**src/rtl/tanh_pkg.sv**
```systemverilog
// Shared types and constants for the tanh front-end sequencer.
// The SAT state exists only when TANH_SAT_BYPASS_EN is defined.
package tanh_pkg;

    localparam int A_MOD_W        = 17;
    localparam int RES_W          = 16;
    localparam int DEF_LUT_LAT    = 2;
    localparam int DEF_INTERP_LAT = 3;

    localparam logic [A_MOD_W-1:0] SAT_VALUE = 17'h0FFFF;

    typedef enum logic [2:0] {
        ST_IDLE,
        ST_LOOKUP,
        ST_INTERP,
        ST_DONE
`ifdef TANH_SAT_BYPASS_EN
        ,
        ST_SAT
`endif
    } state_t;

endpackage

```
**src/rtl/tanh_abs_sat.sv**
```systemverilog
// Combinational operand conditioning: sign extract, absolute value,
// range check and clamp to the 17-bit datapath magnitude (TANH_SAT_BYPASS_EN exposes o_oor).
module tanh_abs_sat
    import tanh_pkg::*;
#(
    parameter int IN_W = 20
) (
    input  logic [IN_W-1:0]    i_x,
    output logic               o_sign,
`ifdef TANH_SAT_BYPASS_EN
    output logic               o_oor,
`endif
    output logic [A_MOD_W-1:0] o_aMod
);

    logic [IN_W-1:0] w_mag;
    logic            w_oor;

    // The magnitude keeps the full operand width, so the most negative input
    // maps to 2^(IN_W-1) and is then caught by the range check.
    assign o_sign = i_x[IN_W-1];
    assign w_mag  = i_x[IN_W-1] ? (-i_x) : i_x;
    assign w_oor  = |w_mag[IN_W-1:A_MOD_W];
    assign o_aMod = w_oor ? {A_MOD_W{1'b1}} : w_mag[A_MOD_W-1:0];

`ifdef TANH_SAT_BYPASS_EN
    assign o_oor = w_oor;
`endif

endmodule

```
**src/rtl/tanh_sequencer.sv**
```systemverilog
// Front-end controller for the piecewise-linear tanh datapath: accepts one operand,
// sequences the LUT and interpolation phases, restores the sign (TANH_SAT_BYPASS_EN adds SAT).
module tanh_sequencer
    import tanh_pkg::*;
#(
    parameter int IN_W       = 20,
    parameter int LUT_LAT    = DEF_LUT_LAT,
    parameter int INTERP_LAT = DEF_INTERP_LAT
) (
    input  logic            clock,
    input  logic            reset_n,
    input  logic            in_valid,
    output logic            in_ready,
    input  logic [IN_W-1:0] in_x,
    output logic [16:0]     a_mod,
    output logic            start_tanh,
    output logic            start_interpolation,
    input  logic [15:0]     tanh_result,
    output logic            out_valid,
    input  logic            out_ready,
    output logic [16:0]     out_data,
    output logic            busy
);

    state_t               r_state;
    state_t               w_nextState;
    logic [15:0]          r_cnt;
    logic [A_MOD_W-1:0]   r_aMod;
    logic                 r_sign;
    logic [A_MOD_W-1:0]   r_outData;
    logic                 r_rdyEn;
    logic                 w_sign;
    logic [A_MOD_W-1:0]   w_aMod;
    logic                 w_accept;
`ifdef TANH_SAT_BYPASS_EN
    logic                 w_oor;
`endif

    tanh_abs_sat #(
        .IN_W   (IN_W)
    ) u_absSat (
        .i_x    (in_x),
        .o_sign (w_sign),
`ifdef TANH_SAT_BYPASS_EN
        .o_oor  (w_oor),
`endif
        .o_aMod (w_aMod)
    );

    assign w_accept = in_valid && in_ready;

    always_ff @(posedge clock or negedge reset_n) begin
        if (!reset_n) begin
            r_state <= ST_IDLE;
        end else begin
            r_state <= w_nextState;
        end
    end

    always_comb begin
        w_nextState = r_state;
        case (r_state)
            ST_IDLE: begin
                if (w_accept) begin
`ifdef TANH_SAT_BYPASS_EN
                    w_nextState = w_oor ? ST_SAT : ST_LOOKUP;
`else
                    w_nextState = ST_LOOKUP;
`endif
                end
            end
            ST_LOOKUP: begin
                if (r_cnt == 16'd0) begin
                    w_nextState = ST_INTERP;
                end
            end
            ST_INTERP: begin
                if (r_cnt == 16'd0) begin
                    w_nextState = ST_DONE;
                end
            end
            ST_DONE: begin
                if (out_ready) begin
                    w_nextState = ST_IDLE;
                end
            end
`ifdef TANH_SAT_BYPASS_EN
            ST_SAT: begin
                if (out_ready) begin
                    w_nextState = ST_IDLE;
                end
            end
`endif
            default: w_nextState = ST_IDLE;
        endcase
    end

    // in_ready stays low through reset and for the first edge after release.
    always_comb begin
        in_ready            = 1'b0;
        start_tanh          = 1'b0;
        start_interpolation = 1'b0;
        out_valid           = 1'b0;
        busy                = (r_state != ST_IDLE);
        case (r_state)
            ST_IDLE:   in_ready            = r_rdyEn;
            ST_LOOKUP: start_tanh          = 1'b1;
            ST_INTERP: start_interpolation = 1'b1;
            ST_DONE:   out_valid           = 1'b1;
`ifdef TANH_SAT_BYPASS_EN
            ST_SAT:    out_valid           = 1'b1;
`endif
            default: ;
        endcase
    end

    always_ff @(posedge clock or negedge reset_n) begin
        if (!reset_n) begin
            r_rdyEn <= 1'b0;
        end else begin
            r_rdyEn <= 1'b1;
        end
    end

    // One down-counter serves both phases; it is reloaded at each phase entry.
    always_ff @(posedge clock or negedge reset_n) begin
        if (!reset_n) begin
            r_cnt     <= 16'd0;
            r_aMod    <= '0;
            r_sign    <= 1'b0;
            r_outData <= '0;
        end else if (w_accept) begin
            r_cnt  <= 16'(LUT_LAT - 1);
            r_aMod <= w_aMod;
            r_sign <= w_sign;
`ifdef TANH_SAT_BYPASS_EN
            if (w_oor) begin
                r_outData <= w_sign ? (-SAT_VALUE) : SAT_VALUE;
            end
`endif
        end else if (r_state == ST_LOOKUP) begin
            if (r_cnt == 16'd0) begin
                r_cnt <= 16'(INTERP_LAT - 1);
            end else begin
                r_cnt <= r_cnt - 16'd1;
            end
        end else if (r_state == ST_INTERP) begin
            if (r_cnt == 16'd0) begin
                r_outData <= r_sign ? (-{1'b0, tanh_result}) : {1'b0, tanh_result};
            end else begin
                r_cnt <= r_cnt - 16'd1;
            end
        end
    end

    assign a_mod    = r_aMod;
    assign out_data = r_outData;

endmodule
```
**config.mk**
```make
export PLATFORM = ihp-sg13g2
export DESIGN_NAME = tanh_sequencer
export DESIGN_NICKNAME = d
export VERILOG_FILES = /design/src/rtl/tanh_pkg.sv /design/src/rtl/tanh_abs_sat.sv /design/src/rtl/tanh_sequencer.sv
export SDC_FILE = /design/constraint.sdc
export NUM_CORES = 1
export LEC_CHECK = 0
export BUFFER_PORTS_ARGS = -buffer_cell sg13g2_buf_2
export CAP_MARGIN = 20
export CORE_ASPECT_RATIO = 0.6
export CORE_MARGIN = 18
export CORE_UTILIZATION = 52
export DETAILED_ROUTE_END_ITERATION = 8
export PLACE_DENSITY_LB_ADDON = 0.2
export SYNTH_ARGS = -nofsm -noshare
export SYNTH_HDL_FRONTEND = slang
export SYNTH_SLANG_ARGS = --single-unit
```
**constraint.sdc**
```tcl
create_clock -name clock -period 2.8 [get_ports clock]
set_input_delay 0.28 -clock clock [delete_from_list [all_inputs] [get_ports clock]]
set_output_delay 0.28 -clock clock [all_outputs]
set_load 0.05 [all_outputs]
```
==> results.json, run 1 <==
{
  "outcome": "complete, no violations",
  "cts_setup_buffers": 0,
  "wl_metal4_um": 139,
  "clk_latency_ns": 0.24,
  "detail_route.wl_per_cell_um": 24.12,
  "vias": 2644,
  "finalClockSkew_ns": 0.01171,
  "worstSetupPathType": "reg -> reg",
  "hold-path-cell-count": 2,
  "fmax_mhz": 625.3,
  "avgViaCountPerCell": 6.050,
  "path_buf_inv": 1,
  "finalNetCount": 477,
  "synth_mux_area_share_pct": 1.331,
  "hp-class": "in -> reg",
  "hold_ws_ns": 0.1923,
  "worstSetupEndpointType": "flop",
  "yosysSeqAreaShare_pct": 48.51,
  "synthFlopType": "dfrbpq_1",
  "die_y_um": 115.3,
  "n_antenna_cell": 0,
  "cts_root_buf": "buf_4",
  "area_growth_pct": 15.97,
  "final.fill_count": 520,
  "max_slew_margin_pct": 84.44,
  "crit_top_cell": "o21ai_1",
  "arrival_ns": 1.70,
  "grt_pass1_vias": 2822,
  "synthCells": 338,
  "leakage_nw": 258.2,
  "grt_first_pass_wirelength_um": 16800,
  "dp_hpwl_um": 8740,
  "crit_slowest_cell": "or4_1",
  "drive_above_1_share_pct": 22.43,
  "clockBufferDepth": 2,
  "hold_viol_final": 0,
  "drc": 0,
  "setup_viol": 0,
  "cts_tree": "done",
  "ir_drop_mv": 3.376,
  "tightest_slew_ns": 0.3901,
  "fin_crit_sh_pct": 57.12,
  "slew_viol_final": 0,
  "clk_pin_slew_worst_paths_ns": 0.06,
  "fin_tns_setup_ns": 0,
  "routed_wl_um": 10540,
  "final_common_cell": "buf_2",
  "grt_max_degree": 9,
  "hold_end": "r_state[1]",
  "layout.cells.most_common_list": "buf_2 (78), dfrbpq_1 (54), inv_1 (34)",
  "synth-seq-cells": 54,
  "r2r_end": "r_cnt[5]",
  "r2r_slack_ns": 1.20,
  "startpoint_type": "flop",
  "io_pins": 79,
  "dieArea_um2": 19400,
  "reg2reg_depth": 6,
  "dr.pass1.iters": 4,
  "p_per_area_nw_per_um2": 207.2,
  "grt_usage_pct": 7.486,
  "synth_comb_area_leader": "simple AND/OR/NAND/NOR gates",
  "cts_hold_repair.buffers": 0,
  "rsz0062_at_grt": "false",
  "initial_core_util_pct": 54.85,
  "drv_fanout": 0,
  "first_iter_violations": 135,
  "synth_compound_area_share_pct": 15.86,
  "n_tap_cell": 0,
  "cts_sinks": 54,
  "synthSimpleGateAreaFrac_pct": 20.06,
  "fp-row-count": 20,
  "htree_levels": 3,
  "yosysWarnings": 1,
  "synth_nets": 378,
  "crit_chain": "or4_1 > or3_1 > o21ai_1 > buf_1 > a22oi_1 > o21ai_1",
  "ys_types": 35,
  "antenna_left": 0,
  "cts_resized": 0,
  "netlist_area_um2": 5454,
  "maxCapViolCount": 0,
  "syn_avg_cell_area_um2": 16.14,
  "cpPeakStageDelay_ns": 0.31,
  "worstHoldStart": "out_ready",
  "gp_congestion": 0.5309,
  "cts_inserted_buffers": 9,
  "crit_family": "simple AND/OR/NAND/NOR gates",
  "synth-xor-area-share_pct": 8.251,
  "metal2_length_um": 4899,
  "dr_wl_metal3_um": 5500,
  "startpoint": "r_cnt[0]",
  "antenna_found_initial": 0,
  "coreArea_um2": 9943,
  "overflow": 0,
  "place_ws_ns": 1.199,
  "worst_slack_ns": 1.201,
  "fin_crit_ns": 1.599,
  "regToRegStartpoint": "r_cnt[0]",
  "critPathRequiredTime_ns": 2.90,
  "die_w_um": 168.2,
  "io_buffers": 78,
  "path_max_fanout": 8
}
## flip-flops by register name, summed over array words and instances, names as in the netlist
register,flops
a_mod,17
out_data,17
r_cnt,16
r_state,2
r_rdyEn,1
r_sign,1
## synth_stat cells (all sizes together) (4+ instances only)
cell type  instances  share of area (%)
buf               13                2.7
xnor2             11                2.9
nor2              28                3.8
a21oi             29                5.0
o21ai             30                5.0
or2                5               0.83
dfrbpq            54                 49
xor2              20                5.3
nand2b             7                1.2
nor4               9                2.6
inv               32                3.2
and2               4               0.70
or4                5                1.3
nand2             24                3.3
nor3              14                2.6
a22oi             21                4.2
nand3              9                1.5
mux2               4                1.3
a21o               6                1.4
## kinds of logic (layout without fill, tap and decap cells)
group	after synthesis	in the layout
DFF	54	54
buffers and inverters	45	144
xor gates and xnor gates	31	31
AOI/OAI and AO/OA	87	87
and+or+nand+nor	116	116
other	1	1
muxes	4	4
## metal layers
metal / share of wire [%] / global-route usage (%) / vias to the layer above
Metal1: - / - / 1404
Metal3: 52 / 14.05 / 37
Metal5: 0 / 0 / -
Metal4: 1.3 / 0.02325 / 0
Metal2: 46 / 16.02 / 1203
## worst register-to-register path, stage delays in order (launching register included)
cell and delay, ns:
dfrbpq_1 0.22, or4_1 0.31, or3_1 0.27, o21ai_1 0.27
buf_1 0.20, a22oi_1 0.09, o21ai_1 0.10
## worst max path at each step
| stage | to | slack, ns | cells after the start |
|---|---|---|---|
| 2_1_floorplan | out_data[15] | 1.48 | 5 |
| 4_1_cts | out_data[11] | 1.21 | 7 |
| 3_5_place_dp | a_mod[3] | 1.20 | 7 |
| 3_3_place_gp | a_mod[3] | 1.23 | 7 |
| 6_report | r_cnt[5] | 1.20 | 6 |
| 5_1_grt | out_data[11] | 1.07 | 7 |
## power by group
group	total (mW)	switching, mW	internal, mW
sequential	0.953	0.000170	0.953
clock	0.281	0.160	0.121
combinational	0.0771	0.0436	0.0334
total	1.31	0.204	1.11
## stage by stage
| step | util [%] | cell area [µm²] | total power, mW | std cells |
|---|---|---|---|---|
| 6_report | 63.61 | 6325 | 1.311 | 437 |
| 3_3_place_gp | 62.19 | 6183 | 1.040 | 426 |
| 2_1_floorplan | - | 5454 | 0.9948 | 338 |
| 4_1_cts | 63.61 | 6325 | 1.317 | 437 |
| 5_1_grt | 63.61 | 6325 | 1.353 | 437 |
| 3_5_place_dp | 62.19 | 6183 | 1.041 | 426 |
## area by class of cell
class                   instances  area (µm²)  share of cell area [%]
multi-input cells             238        2482                   39.24
flip-flops and latches         54        2645                   41.82
repair buffers                101       874.5                   13.83
clock inverters                 2       10.89                  0.1721
clock buffers                   9       130.6                   2.065
tie cells                       1       7.258                  0.1147
inverters                      32       174.2                   2.754
Note: power is estimated with default switching activity, not from simulation.
==> inputs of run 2 (changes only) <==
- clock period: 2.8 -> 1.6 ns (I/O delays scaled with it)
==> results.json, run 2 (synthesized netlist as in run 1, its figures left out) <==
{
  "total_power_mw": 2.302,
  "crit_chain": "or4_1 > or3_1 > buf_1 > o21ai_1 > a21oi_1 > a21o_1",
  "vias": 2701,
  "overflow": 0,
  "dpl_cell_area_um2": 6249,
  "path_buf_inv": 1,
  "fmax_mhz": 700.2,
  "rsz0062_at_grt": "false",
  "worst_slack_ns": 0.1719,
  "drive_above_1_share_pct": 22.92,
  "cts_inserted_buffers": 9,
  "grt_usage_pct": 7.537,
  "finalNetCount": 485,
  "cts_root_buf": "buf_4",
  "final_common_cell": "buf_2",
  "tightest_slew_ns": 0.3185,
  "slew_viol_final": 0,
  "hold_viol_final": 0,
  "clockBufferDepth": 2,
  "leakage_nw": 255.0,
  "fin_tns_setup_ns": 0,
  "coreArea_um2": 9943,
  "dr.pass1.iters": 4,
  "worstSetupPathType": "reg -> reg",
  "ir_drop_mv": 3.226,
  "grt_pass1_vias": 2790,
  "p_per_area_nw_per_um2": 360.2,
  "cts_setup_buffers": 0,
  "hp-class": "in -> reg",
  "place_ws_ns": 0.2276,
  "design_area_um2": 6390,
  "initial_core_util_pct": 54.85,
  "critPathRequiredTime_ns": 1.73,
  "antenna_left": 0,
  "finalNonFillerCells": 445,
  "outcome": "complete, no violations",
  "drc": 0,
  "fp-row-count": 20,
  "clk_pin_slew_worst_paths_ns": 0.05,
  "hold_ws_ns": 0.06313,
  "path_max_fanout": 7,
  "max_slew_margin_pct": 87.30,
  "grt_max_degree": 9,
  "avgViaCountPerCell": 6.070,
  "drv_fanout": 0,
  "dieArea_um2": 19400,
  "cpPeakStageDelay_ns": 0.29,
  "first_iter_violations": 148,
  "die_y_um": 115.3,
  "cts_hold_repair.buffers": 0,
  "fin_crit_ns": 1.428,
  "n_antenna_cell": 0,
  "cts_resized": 0,
  "dp_hpwl_um": 8738,
  "routed_wl_um": 10900,
  "startpoint_type": "flop",
  "finalClockSkew_ns": 0.007323,
  "htree_levels": 3,
  "cts_sinks": 54,
  "crit_family": "compound AO/OA/AOI/OAI gates",
  "fin_crit_sh_pct": 89.26,
  "setup_viol": 0,
  "layout.cells.most_common_list": "buf_2 (82), dfrbpq_1 (54), inv_1 (34)",
  "clk_latency_ns": 0.24,
  "detail_route.wl_per_cell_um": 24.50,
  "area_growth_pct": 17.17,
  "crit_slowest_cell": "o21ai_1",
  "maxCapViolCount": 0,
  "cts_tree": "done",
  "io_pins": 79,
  "final.fill_count": 516,
  "io_buffers": 78,
  "fin_util_pct": 64.27,
  "die_w_um": 168.2,
  "gp_congestion": 0.5238,
  "antenna_found_initial": 0,
  "dp.cells": 434,
  "worstSetupEndpointType": "flop",
  "arrival_ns": 1.56,
  "n_tap_cell": 0,
  "grt_first_pass_wirelength_um": 16780
}
## run 2: changes by cell type in the layout (fill, tap and decap cells not counted), sizes merged
cell,previous run,this run
buf,110,118
## run 2: path summary, 6_finish.rpt
kind | startpoint | to | slack (ns) | cells past startpoint
min in group asynchronous | reset_n | out_data[9] | 0.13 | 1
min reg2reg | r_cnt[15] | r_cnt[15] | 0.28 | 2
max in group asynchronous | reset_n | r_cnt[9] | 0.96 | 3
min | out_ready | r_state[1] | 0.06 | 2
max | r_cnt[0] | r_cnt[9] | 0.17 | 6
max reg2reg | r_cnt[0] | r_cnt[9] | 0.17 | 6
## run 2: report_power, final
group	switching [mW]	internal, mW
registers	0.000500	1.67
logic	0.0761	0.0590
clock network	0.288	0.211
total	0.365	1.94
## run 2: metal layers
| layer | track usage [%] | routed length, µm |
|---|---|---|
| Metal2 | 16.64 | 5035 |
| Metal5 | 0 | 0 |
| Metal4 | 0 | 294 |
| Metal3 | 13.76 | 5571 |
## run 2: cell type report
class                      instances  area (µm²)  area share (%)
tie                                1       7.258          0.1136
timing repair buffer             109       939.9           14.71
inverter                          32       174.2           2.726
clock buffer                       9       130.6           2.044
sequential                        54        2645           41.40
multi-input combinational        238        2482           38.84
clock inverter                     2       10.89          0.1704
